<file path="src/rtl/elevator_ctrl_n.sv">
// N-floor elevator controller: latches car/hall calls and serves them with
// directional collective (SCAN) scheduling, pacing travel and door dwell by counters.
`timescale 1ns/1ps
module elevator_ctrl_n #(
   parameter int NUM_FLOORS  = 4,
   parameter int FLOOR_W     = $clog2(NUM_FLOORS),
   parameter int MOVE_CYCLES = 2,
   parameter int DOOR_CYCLES = 3
) (
   input  logic                  CLK,
   input  logic                  RST,
   input  logic [NUM_FLOORS-1:0] CAR_REQ,
   input  logic [NUM_FLOORS-1:0] HALL_UP,
   input  logic [NUM_FLOORS-1:0] HALL_DN,
   output logic                  Open,
   output logic [FLOOR_W-1:0]    Floor,
   output logic [1:0]            Direction,
   output logic [NUM_FLOORS-1:0] CAR_PEND,
   output logic [NUM_FLOORS-1:0] UP_PEND,
   output logic [NUM_FLOORS-1:0] DN_PEND
);

   localparam int MAX_CYC = (MOVE_CYCLES > DOOR_CYCLES) ? MOVE_CYCLES : DOOR_CYCLES;
   localparam int CNT_W   = (MAX_CYC > 1) ? $clog2(MAX_CYC) : 1;
   localparam logic [CNT_W-1:0] MOVE_LOAD = CNT_W'(MOVE_CYCLES - 1);
   localparam logic [CNT_W-1:0] DOOR_LOAD = CNT_W'(DOOR_CYCLES - 1);

   localparam logic [1:0] ST_IDLE = 2'd0;
   localparam logic [1:0] ST_MOVE = 2'd1;
   localparam logic [1:0] ST_DOOR = 2'd2;

   localparam logic [1:0] DIR_HOLD = 2'b00;
   localparam logic [1:0] DIR_UP   = 2'b10;
   localparam logic [1:0] DIR_DN   = 2'b01;

   // No up call exists at the top floor and no down call at the bottom floor.
   localparam logic [NUM_FLOORS-1:0] UP_MASK = {1'b0, {(NUM_FLOORS-1){1'b1}}};
   localparam logic [NUM_FLOORS-1:0] DN_MASK = {{(NUM_FLOORS-1){1'b1}}, 1'b0};

   logic [1:0]            state_q, state_d;
   logic [FLOOR_W-1:0]    floor_q, floor_d;
   logic [1:0]            dir_q, dir_d;
   logic [1:0]            travel_dir_q, travel_dir_d;
   logic [CNT_W-1:0]      cnt_q, cnt_d;
   logic [NUM_FLOORS-1:0] car_pend_q, car_pend_d;
   logic [NUM_FLOORS-1:0] up_pend_q, up_pend_d;
   logic [NUM_FLOORS-1:0] dn_pend_q, dn_pend_d;

   logic [NUM_FLOORS-1:0] up_in, dn_in;
   logic [NUM_FLOORS-1:0] car_req, up_req, dn_req, any_req;
   logic [NUM_FLOORS-1:0] above_f, below_f, above_g, below_g, oh_f, oh_g;
   logic [NUM_FLOORS-1:0] clr_car, clr_up, clr_dn;
   logic [FLOOR_W-1:0]    floor_g;
   logic                  here_f, req_above_f, req_below_f, req_above_g, req_below_g;
   logic                  car_g, up_g, dn_g, going_up, beyond_g, stop_g;
   logic                  clr_up_ok, clr_dn_ok, door_press, go_up, go_dn;

   assign up_in   = HALL_UP & UP_MASK;
   assign dn_in   = HALL_DN & DN_MASK;
   assign car_req = car_pend_q | CAR_REQ;
   assign up_req  = up_pend_q | up_in;
   assign dn_req  = dn_pend_q | dn_in;
   assign any_req = car_req | up_req | dn_req;

   // Floor reached at the end of the current move step.
   assign going_up = (dir_q == DIR_UP);
   assign floor_g  = going_up ? floor_q + FLOOR_W'(1) : floor_q - FLOOR_W'(1);

   genvar gi;
   generate
      for (gi = 0; gi < NUM_FLOORS; gi++) begin : g_floor_masks
         assign above_f[gi] = (gi > int'(floor_q));
         assign below_f[gi] = (gi < int'(floor_q));
         assign oh_f[gi]    = (gi == int'(floor_q));
         assign above_g[gi] = (gi > int'(floor_g));
         assign below_g[gi] = (gi < int'(floor_g));
         assign oh_g[gi]    = (gi == int'(floor_g));
      end
   endgenerate

   assign here_f      = |(any_req & oh_f);
   assign req_above_f = |(any_req & above_f);
   assign req_below_f = |(any_req & below_f);
   assign req_above_g = |(any_req & above_g);
   assign req_below_g = |(any_req & below_g);
   assign car_g       = |(car_req & oh_g);
   assign up_g        = |(up_req & oh_g);
   assign dn_g        = |(dn_req & oh_g);
   assign beyond_g    = going_up ? req_above_g : req_below_g;
   assign stop_g      = car_g | (going_up ? up_g : dn_g) | ~beyond_g;

   // While the door is open, hall calls matching the shown direction are absorbed.
   assign clr_up_ok  = (dir_q != DIR_DN);
   assign clr_dn_ok  = (dir_q != DIR_UP);
   assign door_press = |((CAR_REQ & oh_f)
                       | (up_in & oh_f & {NUM_FLOORS{clr_up_ok}})
                       | (dn_in & oh_f & {NUM_FLOORS{clr_dn_ok}}));

   assign go_up = (travel_dir_q == DIR_DN) ? (~req_below_f & req_above_f) : req_above_f;
   assign go_dn = (travel_dir_q == DIR_DN) ? req_below_f : (~req_above_f & req_below_f);

   always_comb begin
      state_d      = state_q;
      floor_d      = floor_q;
      dir_d        = dir_q;
      travel_dir_d = travel_dir_q;
      cnt_d        = cnt_q;
      clr_car      = '0;
      clr_up       = '0;
      clr_dn       = '0;
      case (state_q)
         ST_IDLE: begin
            if (here_f) begin
               state_d      = ST_DOOR;
               cnt_d        = DOOR_LOAD;
               dir_d        = DIR_HOLD;
               travel_dir_d = DIR_HOLD;
               clr_car      = oh_f;
               clr_up       = oh_f;
               clr_dn       = oh_f;
            end else if (req_above_f) begin
               state_d      = ST_MOVE;
               cnt_d        = MOVE_LOAD;
               dir_d        = DIR_UP;
               travel_dir_d = DIR_UP;
            end else if (req_below_f) begin
               state_d      = ST_MOVE;
               cnt_d        = MOVE_LOAD;
               dir_d        = DIR_DN;
               travel_dir_d = DIR_DN;
            end
         end
         ST_MOVE: begin
            if (cnt_q != '0) begin
               cnt_d = cnt_q - CNT_W'(1);
            end else begin
               floor_d = floor_g;
               if (stop_g) begin
                  state_d      = ST_DOOR;
                  cnt_d        = DOOR_LOAD;
                  travel_dir_d = dir_q;
                  clr_car      = oh_g;
                  if (going_up) clr_up = oh_g;
                  else          clr_dn = oh_g;
                  if (!beyond_g) begin
                     clr_up = oh_g;
                     clr_dn = oh_g;
                     dir_d  = DIR_HOLD;
                  end
               end else begin
                  cnt_d = MOVE_LOAD;
               end
            end
         end
         ST_DOOR: begin
            clr_car = oh_f;
            if (clr_up_ok) clr_up = oh_f;
            if (clr_dn_ok) clr_dn = oh_f;
            if (door_press) begin
               cnt_d = DOOR_LOAD;
            end else if (cnt_q != '0) begin
               cnt_d = cnt_q - CNT_W'(1);
            end else if (go_up) begin
               state_d      = ST_MOVE;
               cnt_d        = MOVE_LOAD;
               dir_d        = DIR_UP;
               travel_dir_d = DIR_UP;
            end else if (go_dn) begin
               state_d      = ST_MOVE;
               cnt_d        = MOVE_LOAD;
               dir_d        = DIR_DN;
               travel_dir_d = DIR_DN;
            end else begin
               state_d      = ST_IDLE;
               dir_d        = DIR_HOLD;
               travel_dir_d = DIR_HOLD;
            end
         end
         default: begin
            state_d = ST_IDLE;
            dir_d   = DIR_HOLD;
         end
      endcase
      // Clearing wins over a same-cycle press so a served call never re-latches.
      car_pend_d = (car_pend_q | CAR_REQ) & ~clr_car;
      up_pend_d  = (up_pend_q | up_in) & ~clr_up;
      dn_pend_d  = (dn_pend_q | dn_in) & ~clr_dn;
   end

   always_ff @(posedge CLK) begin
      if (RST) begin
         state_q      <= ST_IDLE;
         floor_q      <= '0;
         dir_q        <= DIR_HOLD;
         travel_dir_q <= DIR_HOLD;
         cnt_q        <= '0;
         car_pend_q   <= '0;
         up_pend_q    <= '0;
         dn_pend_q    <= '0;
      end else begin
         state_q      <= state_d;
         floor_q      <= floor_d;
         dir_q        <= dir_d;
         travel_dir_q <= travel_dir_d;
         cnt_q        <= cnt_d;
         car_pend_q   <= car_pend_d;
         up_pend_q    <= up_pend_d;
         dn_pend_q    <= dn_pend_d;
      end
   end

   assign Open      = (state_q == ST_DOOR);
   assign Floor     = floor_q;
   assign Direction = dir_q;
   assign CAR_PEND  = car_pend_q;
   assign UP_PEND   = up_pend_q;
   assign DN_PEND   = dn_pend_q;

endmodule

</file>
<file path="config.mk">
export PLATFORM = ihp-sg13g2
export DESIGN_NAME = elevator_ctrl_n
export DESIGN_NICKNAME = d
export VERILOG_FILES = /design/src/rtl/elevator_ctrl_n.sv
export SDC_FILE = /design/constraint.sdc
export NUM_CORES = 1
export LEC_CHECK = 0
export BUFFER_PORTS_ARGS = -buffer_cell sg13g2_buf_2
export CAP_MARGIN = 5
export CORE_UTILIZATION = 44
export CTS_BUF_LIST = sg13g2_buf_8
export DETAILED_ROUTE_END_ITERATION = 6
export PLACE_DENSITY = 0.73
export SLEW_MARGIN = 0
export SYNTH_ARGS = -nofsm -noshare
export SYNTH_HDL_FRONTEND = slang
export SYNTH_SLANG_ARGS = --single-unit
</file>
<file path="constraint.sdc">
create_clock -name CLK -period 2 [get_ports CLK]
set_clock_uncertainty 0.1 [all_clocks]
set_input_delay 0.1 -clock CLK [delete_from_list [all_inputs] [get_ports CLK]]
set_output_delay 0.1 -clock CLK [all_outputs]
set_load 0.02 [all_outputs]
</file>
# Yosys cells after proc, flatten, opt, wreduce, memory -nomap -nowiden
# Index checks and enable logic that the tools add are counted.
# word_totals
register_bits	22
out_inout_bits	17
in_bits	14
wordCells	145
# classes
n_mux	50
reduce_logical	19
n_bitwise	34
eq_ne	19
n_lt_le_gt_ge	12
add_sub_neg	3
# ops
cell	count
$and A4 B4 Y4	13
$mux W4	13
$mux W2	24
$pmux W4 S3	3
$reduce_or A4 Y1	9
$or A4 B4 Y4	6
$pmux W2 S3	4
$ne A2 B2 Y1 const B	6
$not A4 Y4	3
$reduce_and A6 Y1	2
$and A4 B3 Y4	2
$eq A2 B2 Y1 const A	4
$gt A2 B2 Y1 const A	4
$lt A1 B2 Y1 const A	4
$logic_not A2 Y1	3
$mux W1	6
$ne A5 B1 Y1 const B	1
$reduce_and A5 Y1	1
$and A3 B4 Y4	1
$eq A1 B2 Y1 const A	2
$eq A2 B1 Y1 const B	2
$eq A2 B2 Y1 const B	2
$gt A1 B2 Y1 const A	2
$lt A2 B2 Y1 const A	2
12 further kinds	18

# Longest topological paths before layout
# Gate-level depths: netlist of run 1.
# depth
word_depth	13
depth_mapped	9
ltp_nobuf	7

# Worst setup path before layout of run 1
# No wires, ideal clock.
# synth_timing
path_type	flip-flop to flip-flop
start	register dir_q[0] (netlist: Direction[0])
end	register travel_dir_q[1]
synth_period_minus_slack_ns	1.630
setup_ns	0.122
t_arrival_ns	1.408
required_ns	1.778
n_path_buf	1
stages_incl_launch_ff	9
slack_ns	0.370
cell_sequence	dfrbpq_1 -> nand2b_2 -> buf_1 -> mux4_1 -> and2_2 -> a22oi_1 -> or2_1 -> a221oi_1 -> mux2_1
# synth_via
elab_chain_cells	10
elab_cells_between_ends	37
classes_between	order compare (6); eq/ne (8); mux (3); bitwise (12); reduce/logical (8)
# synth_lines
item	line_no	source
from (decl)	42	logic [1:0] dir_q, dir_d;
from (signal assigned)	203	dir_q <= dir_d;
$eq A2 B2 Y1	66	assign going_up = (dir_q == DIR_UP);
$mux W2	67	assign floor_g = going_up ? floor_q + FLOOR_W'(1) : floor_q - FLOOR_W'(1);
$lt A1 B2 Y1, or another cell as far along	76	assign below_g[gi] = (gi < int'(floor_g));
$and A4 B3 Y4, or another cell as far along	85	assign req_below_g = |(any_req & below_g);
$reduce_or A4 Y1, on equally long branches	-	
$mux W1, on equally long branches	89, 90	
$not A1 Y1 or $or A1 B1 Y1 (tied branches)	90	assign stop_g = car_g | (going_up ? up_g : dn_g) | ~beyond_g;
$or A1 B1 Y1	90	
$ne A2 B2 Y1 (no source line)	-	
$reduce_and A6 Y1 (no source line) (*)	-	
to (signal assigned)	204	travel_dir_q <= travel_dir_d;
to (decl)	43	logic [1:0] travel_dir_q, travel_dir_d;
# Every way passes the cells marked *; elsewhere a longest branch is shown, timed or not.
# A chain may end at the register's enable or synchronous reset.

# Worst setup path in the final report of run 1
# layout_timing
start	register dir_q[1] (netlist: Direction[1])
end	register dn_pend_q[3] (netlist: DN_PEND[3])
# layout_via
elab_chain_cells	13
elab_cells_between_ends	36
classes_between	order compare (6); eq/ne (5); mux (9); bitwise (10); reduce/logical (6)
# layout_lines
item	line_no	source
$eq A2 B2 Y1	66	
$mux W2	67	
$lt A1 B2 Y1, or another cell as far along	76	
$and A4 B3 Y4, or another cell as far along	85	
$reduce_or A4 Y1, on equally long branches	-	
$mux W1, on equally long branches	89, 90	
$not A1 Y1 or $or A1 B1 Y1 (tied branches)	90	
$or A1 B1 Y1	90	
$mux W4	138	if (stop_g) begin
$mux W4	134	if (cnt_q != '0) begin
$pmux W4 S3 (*)	111	case (state_q)
$not A4 Y4 (*)	187	dn_pend_d = (dn_pend_q | dn_in) & ~clr_dn;
$and A4 B4 Y4 (*)	187	
to (signal assigned)	208	dn_pend_q <= dn_pend_d;
to (decl)	47	logic [NUM_FLOORS-1:0] dn_pend_q, dn_pend_d;
# Marks and branches as above.

==> results of run 1 <==
worst register-to-register path: stages (launching register included):
cell and delay (ns):
dfrbpq_1 0.25, nor2b_1 0.20, buf_1 0.21, mux4_1 0.17, a22oi_1 0.24, o21ai_1 0.18, buf_2 0.13, nor3_1 0.17
nor3_1 0.08
placed cells by master, fill, tap and decap left out, types with 2 or more instances in the layout:
master    instances
and2_2            2
nor4_2            5
dfrbpq_1         22
nor3_1           11
nand2_1          21
nand3_1           7
a21o_1            7
and3_1            4
nand4_1           5
buf_2            29
a221oi_1          6
or2_2             2
nor2b_1           6
mux4_1            5
buf_1            20
buf_8             6
nor2_1           29
inv_1            15
nand2b_2          2
mux2_1            6
or3_1             2
nor4_1            9
a21oi_1          36
and2_1           10
nand2b_1          4
tiehi            22
xnor2_1           5
o21ai_1           8
a22oi_1           5
or2_1             7
logic make-up (layout without fill, tap and decap cells):
logic type      count (synthesis)  count (layout)  synth area share (%)
simple gates                  130             130                  34.3
buf+inv                        28              72                  7.25
xor+xnor                        5               5                  2.01
flops                          22              22                  29.9
compound gates                 62              62                  17.5
mux                            12              12                  8.86
other cells                     1              22                 0.201
path summary, 6_finish.rpt:
kind                              startpoint    endpoint  slack, ns  cells after the start
worst min-delay path                     RST  state_q[1]       0.05                      2
worst min register to register      cnt_q[0]    cnt_q[0]       0.27                      2
worst max-delay path            Direction[1]  DN_PEND[3]       0.13                      8
worst max register to register  Direction[1]  DN_PEND[3]       0.13                      8
flip-flops by register name (all words and copies together), names as in the netlist:
register	flops
Floor	2
DN_PEND	4
Direction	2
cnt_q	2
state_q	2
travel_dir_q	2
UP_PEND	4
CAR_PEND	4
power by group through the flow:
| stage | combinational [mW] | clock, mW | sequential [mW] |
|---|---|---|---|
| finish | 0.630 | 0.305 | 0.743 |
| global route | 0.683 | 0.326 | 0.752 |
| CTS | 0.614 | 0.309 | 0.744 |
| detailed placement | 0.611 | 0 | 0.749 |
| global placement | 0.602 | 0 | 0.745 |
| floorplan | 0.461 | 0 | 0.745 |
cell type report:
| class | instances | share of cell area (%) |
|---|---|---|
| clock inverter | 2 | 0.262 |
| timing repair buffer | 50 | 10.4 |
| multi-input combinational | 209 | 54.4 |
| sequential | 22 | 26.0 |
| inverter | 15 | 2.32 |
| clock buffer | 5 | 2.84 |
| tie | 22 | 3.84 |
layer usage:
| metal | track usage, % | vias to the layer above | wire length (um) |
|---|---|---|---|
| Metal5 | 0 | - | 12 |
| Metal4 | 0.211 | 4 | 288 |
| Metal3 | 11.3 | 73 | 3610 |
| Metal2 | 18.1 | 972 | 4250 |
| Metal1 | - | 1060 | - |
per-stage QoR:
stage	total power, mW	hold slack, ns
2_1_floorplan	1.21	0.119
3_3_place_gp	1.35	0.189
3_5_place_dp	1.36	0.198
4_1_cts	1.67	0.0462
5_1_grt	1.76	0.0524
6_report	1.68	0.0470
==> impl_metrics.json, run 1 <==
{
  "outcome": "completed",
  "wl_per_cell_um": 25.1,
  "grt_pass1_wl_mm": 12.9,
  "vias_per_cell": 6.49,
  "synth_area_per_cell_um2": 13.9,
  "cp.required_ns": 1.92,
  "setup_tns_ns": 0,
  "multi_input_area_um2": 2260,
  "core_um2": 7850,
  "ys_ff_latch": 22,
  "rsz0062_at_grt": "false",
  "post-dp-hpwl_mm": 6.48,
  "syn_area_um2": 3610,
  "drtPass1Iterations": 4,
  "p_sw_mw": 0.536,
  "routed_wirelength_mm": 8.17,
  "cts_root_buf": "buf_8",
  "cap_violations": 0,
  "cts.clk_slew.worst_paths_ns": 0.03,
  "die_h_um": 126,
  "ys_seq_area_share_pct": 29.9,
  "crit_type": "register to register",
  "synth.top_cells.by_count": "a21oi_1, nor2_1, dfrbpq_1, nand2_1, inv_1",
  "end_kind": "register",
  "die_x_um": 126,
  "max_freq_mhz": 536,
  "area.growth.synth_to_final_pct": 15.2,
  "crit_buf_inv": 2,
  "start_util_pct": 46.0,
  "ir_drop_mv": 3.35,
  "hold_path.class": "primary input to register",
  "period_share_pct": 93.3,
  "drtIter0Drc": 164,
  "place_congestion": 0.504,
  "ys_warn_count": 1,
  "io_pins": 31,
  "cp_max_fo": 7,
  "crit_family": "simple AND/OR/NAND/NOR gates",
  "synthTopCellsByArea": "dfrbpq_1, a21oi_1, nor2_1, mux4_1, nand2_1",
  "ant_nets": 0,
  "register_area_um2": 1080,
  "worst_pin_slew_ns": 0.462,
  "finalHoldViolations": 0,
  "cts-hold-fix-buffers": 0,
  "utilization_pct": 52.9,
  "yosysUniqueCellTypes": 37,
  "clkPwrFrac_pct": 18.2,
  "cts_sinks": 22,
  "numCtsBuffers": 5,
  "first_global_vias": 2064,
  "clockBufferDepth": 2,
  "slowest_delay_ns": 0.25,
  "setup_slack_ns": 0.135,
  "clock_latency_ns": 0.14,
  "drcViolationCount": 0,
  "grt_remaining_overflow": 0,
  "arrival_ns": 1.79,
  "postSynth.topFlopCell": "dfrbpq_1",
  "num-fill-cells": 481,
  "fin_cells": 325,
  "fin_area_um2": 4150,
  "grt_max_degree": 9,
  "tapCellCount": 0,
  "dpl_cell_area_um2": 4010,
  "synth_top_cell_by_area": "dfrbpq_1",
  "drive_gt1_share_pct": 15.7,
  "synth_cells": 260,
  "yosysTopAreaCellShare_pct": 29.9,
  "cp_slowest_cell": "dfrbpq_1",
  "dp_slack_ns": 0.136,
  "htree_levels": 2,
  "p_leak_nw": 244,
  "post_cts_resized": 0,
  "postCtsSetupBuffers": 0,
  "path_common_cell": "nor3_1",
  "intPower_mw": 1.14,
  "power.share.switching_pct": 31.9,
  "nNetsFinal": 339,
  "slew_violations": 0,
  "via_count": 2109,
  "pwr-share-seq_pct": 44.3,
  "cp-start-kind": "register",
  "pwr-share-comb_pct": 37.5,
  "fp-row-count": 23,
  "diodes": 0,
  "setup_viol": 0,
  "track_usage_pct": 7.20,
  "relSlewSlack_pct": 81.6,
  "antenna_found_initial": 0,
  "p_per_area_nw_per_um2": 404,
  "cp_cell_sequence": "nor2b_1, buf_1, mux4_1, a22oi_1, o21ai_1, buf_2, nor3_1, nor3_1",
  "die-area_um2": 15800,
  "portBuffers": 28,
  "dp.cells": 316,
  "cts_tree": "done",
  "fin_crit_ns": 1.87,
  "drv_fanout": 0,
  "synth.most_common_cell": "a21oi_1"
}
Note: power is estimated with default switching activity, not from simulation.
==> inputs of run 2 (changes only) <==
- ABC_AREA: not set -> 1
==> run 2 against run 1 <==
Compared with the run above: largest power group is now combinational cells; flip-flop and latch count unchanged; critical path depth increased by 8; critical path type unchanged; clock power decreased by 2%.
==> impl_metrics.json, run 2 <==
{
  "outcome": "completed",
  "nNetsFinal": 364,
  "numCtsBuffers": 5,
  "crit_type": "register to register",
  "grt_pass1_wl_mm": 11.6,
  "max_freq_mhz": 553,
  "p_sw_mw": 0.883,
  "die_x_um": 122,
  "ant_nets": 0,
  "routed_wirelength_mm": 7.13,
  "htree_levels": 2,
  "via_count": 1992,
  "fin_cells": 350,
  "grt_remaining_overflow": 0,
  "power.share.switching_pct": 40.2,
  "cp-start-kind": "register",
  "track_usage_pct": 6.94,
  "rsz0062_at_grt": "false",
  "slew_violations": 0,
  "whs_path_depth": 3,
  "wl_per_cell_um": 20.4,
  "multi_input_area_um2": 1990,
  "pwr-share-comb_pct": 49.2,
  "core_um2": 7220,
  "antenna_found_initial": 0,
  "yosysTopAreaCellShare_pct": 32.2,
  "die_h_um": 122,
  "p_leak_nw": 216,
  "ys_ff_latch": 22,
  "intPower_mw": 1.32,
  "clock_latency_ns": 0.14,
  "yosysUniqueCellTypes": 29,
  "die-area_um2": 14900,
  "cts.clk_slew.worst_paths_ns": 0.03,
  "io_pins": 31,
  "clockBufferDepth": 2,
  "cts-hold-fix-buffers": 0,
  "arrival_ns": 1.73,
  "postSynth.topFlopCell": "dfrbpq_1",
  "hold_path.class": "primary input to register",
  "drcViolationCount": 0,
  "tapCellCount": 0,
  "drv_fanout": 0,
  "synthTopCellsByArea": "dfrbpq_1, nand2_1, nor2_1, nand3_1, inv_1",
  "portBuffers": 28,
  "ys_warn_count": 1,
  "start_util_pct": 46.4,
  "finalHoldViolations": 0,
  "wl_metal3_mm": 3.47,
  "clkPwrFrac_pct": 13.6,
  "cp_max_fo": 8,
  "worst_pin_slew_ns": 0.218,
  "register_area_um2": 1080,
  "ir_drop_mv": 7.21,
  "synth_cells": 290,
  "ys_seq_area_share_pct": 32.2,
  "cts_root_buf": "buf_8",
  "period_share_pct": 90.5,
  "diodes": 0,
  "setup_viol": 0,
  "dp.cells": 343,
  "fin_crit_ns": 1.81,
  "synth_top_cell_by_area": "dfrbpq_1",
  "synth.most_common_cell": "nand2_1",
  "cp.required_ns": 1.92,
  "setup_tns_ns": 0,
  "drtIter0Drc": 117,
  "cap_violations": 0,
  "area.growth.synth_to_final_pct": 16.0,
  "pwr-share-seq_pct": 37.1,
  "synth.top_cells.by_count": "nand2_1, nor2_1, inv_1, dfrbpq_1, nand3_1",
  "place_congestion": 0.503,
  "dr.max_layer_used": "Metal4",
  "wl_metal4_um": 198,
  "wl_metal2_mm": 3.46,
  "first_global_vias": 2024,
  "final_cell_mix": "nand2_1, nor2_1, inv_1",
  "reg2reg_depth": 16,
  "syn_area_um2": 3350,
  "relSlewSlack_pct": 91.3,
  "num-fill-cells": 478,
  "end_kind": "register",
  "final_common_cell": "nand2_1",
  "synth_area_per_cell_um2": 11.5,
  "finalPower_mw": 2.20,
  "cts_sinks": 22,
  "cts_tree": "done",
  "post-dp-hpwl_mm": 5.89,
  "drtPass1Iterations": 4,
  "vias_per_cell": 5.69,
  "fp-row-count": 22,
  "p_per_area_nw_per_um2": 566,
  "drive_gt1_share_pct": 16.9,
  "grt_max_degree": 9
}
run 2: cell count changes in the layout (fill, tap and decap cells not counted), sizes merged, moves of 6 or more:
cell	previous run	this run
nand3	7	22
and2	12	2
a21o	7	0
mux2	7	0
or2	9	0
inv	17	37
buf	55	41
nand2	21	63
nor2b	6	14
a21oi	36	14
nor2	30	56
nor4	14	7
nor3	12	18
run 2: repair_timing:
item	CTS	global route
gates resized for setup	0	2
setup buffers	0	0
endpoints found under the setup margin	0	4
run 2: kinds of logic after synthesis:
group | Yosys count | synth area share, %
AND/OR/NAND/NOR | 195 | 49.6
buffers and inverters | 39 | 8.18
AO/OA/AOI/OAI | 32 | 9.37
flip-flops | 22 | 32.2
XOR/XNOR | 1 | 0.433
other | 1 | 0.217
run 2: through the flow:
stage          worst slack [ns]  area (um2)  hold slack, ns  util (%)
2_1_floorplan             0.489        3500           0.136         -
3_3_place_gp              0.241        3750           0.193      51.9
3_5_place_dp              0.210        3750           0.194      51.9
4_1_cts                   0.198        3880          0.0785      53.7
5_1_grt                  0.0460        3880           0.105      53.8
6_report                  0.190        3880          0.0883      53.8
run 2: final timing paths:
check,endpoint,start,slack (ns)
worst max-delay path,travel_dir_q[1],Floor[0],0.19
worst min register to register,DN_PEND[0],DN_PEND[0],0.20
worst max register to register,travel_dir_q[1],Floor[0],0.19
worst min-delay path,DN_PEND[3],HALL_DN[3],0.09
run 2: power by group through the flow:
stage | clock, mW | combinational (mW) | sequential, mW
final | 0.300 | 1.08 | 0.816
after global routing | 0.329 | 1.21 | 0.829
after CTS | 0.310 | 1.07 | 0.816
after detailed placement | 0 | 1.06 | 0.821
after global placement | 0 | 1.05 | 0.818
after floorplan | 0 | 0.786 | 0.847
run 2: final cells by class:
| type | instances | area share, % |
|---|---|---|
| Clock buffer | 5 | 3.04 |
| Multi-Input combinational cell | 228 | 51.3 |
| Timing Repair Buffer | 36 | 8.03 |
| Inverter | 35 | 5.42 |
| Sequential cell | 22 | 27.8 |
| Clock inverter | 2 | 0.280 |
| Tie cell | 22 | 4.11 |
run 2: worst max-delay path, cell delays in order (launching register included):
cell	delay, ns
dfrbpq_1	0.25
nor2_2	0.16
inv_2	0.07
nand3_1	0.08
nand2_2	0.10
buf_1	0.15
nor2_2	0.10
nand2b_2	0.06
nand2_1	0.04
nand2_1	0.07
nand2_1	0.06
nor2_1	0.05
nand2_2	0.06
nand3_1	0.16
nand2b_1	0.08
nand2_1	0.05
nor2_1	0.05
run 2: per-layer routing:
metal,vias up,GRT usage [%]
Metal1,1052,-
Metal2,895,16.0
Metal3,45,12.2
Metal4,0,0
Metal5,-,0
==> inputs of run 3 (changes only) <==
- CORE_ASPECT_RATIO: not set -> 1.4
==> run 3 against run 2 <==
Compared with the run above: worst hold slack worse by 0.011 ns; clock power hardly changed; sequential share of layout area is 0.11 points lower; fmax hardly changed; combinational power hardly changed; sequential power hardly changed; flip-flop and latch count stayed put; first-iteration DRC count is 28% higher; largest cell class unchanged; largest power group unchanged.
==> impl_metrics.json, run 3 (same netlist as run 2, synthesis figures left out) <==
{
  "final_cell_mix": "nand2_1, nor2_1, inv_1",
  "fin_cells": 352,
  "crit_type": "register to register",
  "diodes": 0,
  "hold_path.class": "primary input to register",
  "setup_viol": 0,
  "die_x_um": 109,
  "nNetsFinal": 366,
  "outcome": "completed",
  "ir_drop_mv": 4.62,
  "drive_gt1_share_pct": 16.2,
  "io_pins": 31,
  "period_share_pct": 90.5,
  "portBuffers": 28,
  "drtPass1Iterations": 4,
  "slew_violations": 0,
  "cp.required_ns": 1.93,
  "p_leak_nw": 218,
  "cap_violations": 0,
  "gr-max-usage-layer": "Metal2",
  "setup_tns_ns": 0,
  "fp-row-count": 26,
  "dpl_cell_area_um2": 3760,
  "postCtsSetupBuffers": 0,
  "use_metal3_pct": 8.22,
  "rsz0062_at_grt": "false",
  "p_per_area_nw_per_um2": 571,
  "place_congestion": 0.495,
  "max_freq_mhz": 552,
  "cp_max_fo": 7,
  "drv_fanout": 0,
  "core_um2": 7220,
  "grt_use_metal2_pct": 22.1,
  "grt_remaining_overflow": 0,
  "clockBufferDepth": 2,
  "path_common_cell": "nand2_2",
  "via_count": 2079,
  "slowest_delay_ns": 0.28,
  "post-dp-hpwl_mm": 6.17,
  "post_cts_resized": 0,
  "arrival_ns": 1.74,
  "final_common_cell": "nand2_1",
  "dp_slack_ns": 0.224,
  "cp-start-kind": "register",
  "clock_latency_ns": 0.14,
  "drcViolationCount": 0,
  "cts_root_buf": "buf_8",
  "end_kind": "register",
  "finalHoldViolations": 0,
  "routed_wirelength_mm": 7.48,
  "cts_tree": "done",
  "htree_levels": 2,
  "start_util_pct": 46.4,
  "cp_cell_sequence": "nand2_2, nand3_1, nand2_2, nand2_1, nand2_1, nand2_2, nand2_2, nand2_2, nand3_1, inv_2, nor2_2, nand2_1, and2_1",
  "numCtsBuffers": 5,
  "fin_area_um2": 3890,
  "ant_nets": 0,
  "relSlewSlack_pct": 89.7,
  "worst_pin_slew_ns": 0.258,
  "dp.cells": 345,
  "use_metal4_pct": 0.190,
  "area.growth.synth_to_final_pct": 16.3,
  "grt_pass1_wl_mm": 12.1,
  "vias_per_cell": 5.91,
  "wl_per_cell_um": 21.3,
  "track_usage_pct": 7.13,
  "first_global_vias": 1895,
  "drtIter0Drc": 150,
  "cts_sinks": 22,
  "fin_crit_ns": 1.81,
  "cts-hold-fix-buffers": 0,
  "cp_slowest_cell": "dfrbpq_1",
  "die_h_um": 138,
  "setup_slack_ns": 0.190,
  "antenna_found_initial": 0,
  "crit_family": "simple AND/OR/NAND/NOR gates",
  "cts.clk_slew.worst_paths_ns": 0.03,
  "crit_buf_inv": 1,
  "grt_max_degree": 9,
  "tapCellCount": 0,
  "die-area_um2": 15000
}
## run 3: changes by cell type in the layout (fill, tap and decap cells not counted)
cell	previous run	this run
buf_1	8	10
dfrbpq_2	1	0
nor2_1	50	51
nor2_2	6	5
dfrbpq_1	21	22
## run 3: path summary, 6_finish.rpt
kind | from | end | slack [ns] | depth (start not counted)
setup / recovery | Floor[0] | UP_PEND[2] | 0.19 | 13
hold reg to reg | DN_PEND[0] | DN_PEND[0] | 0.21 | 2
hold / removal | HALL_DN[3] | DN_PEND[3] | 0.08 | 3
setup reg to reg | Floor[0] | UP_PEND[2] | 0.19 | 13
## run 3: where the power goes
| group | internal (mW) | switching [mW] |
|---|---|---|
| registers | 0.753 | 0.0619 |
| logic | 0.380 | 0.724 |
| clock network | 0.187 | 0.116 |
## run 3: worst register-to-register path, delay by kind of cell, from the launching register on
| kind | cells | stage delay [ns] |
|---|---|---|
| buf+inv | 1 | 0.10 |
| flops | 1 | 0.28 |
| simple gates | 12 | 1.19 |
## run 3: cell type report
class                           count  area (um2)
Fill cell                         456        3320
Multi-Input combinational cell    228        1990
Inverter                           35         210
Clock inverter                      2        10.9
Sequential cell                    22        1080
Timing Repair Buffer               38         327
Tie cell                           22         160
Clock buffer                        5         118
## run 3: per-layer routing
| layer | wire length, um | part of all wire, % |
|---|---|---|
| Metal2 | 4120 | 55 |
| Metal5 | 0 | 0 |
| Metal4 | 779 | 10 |
| Metal3 | 2580 | 35 |
## run 3: per-stage QoR
stage               power [mW]  util (%)  hold slack (ns)
finish                    2.22      53.9           0.0777
detailed placement        1.91      52.2            0.203
global route              2.39      53.9           0.0919
CTS                       2.23      53.9           0.0721
global placement          1.89      52.2            0.200
floorplan                 1.63         -            0.136
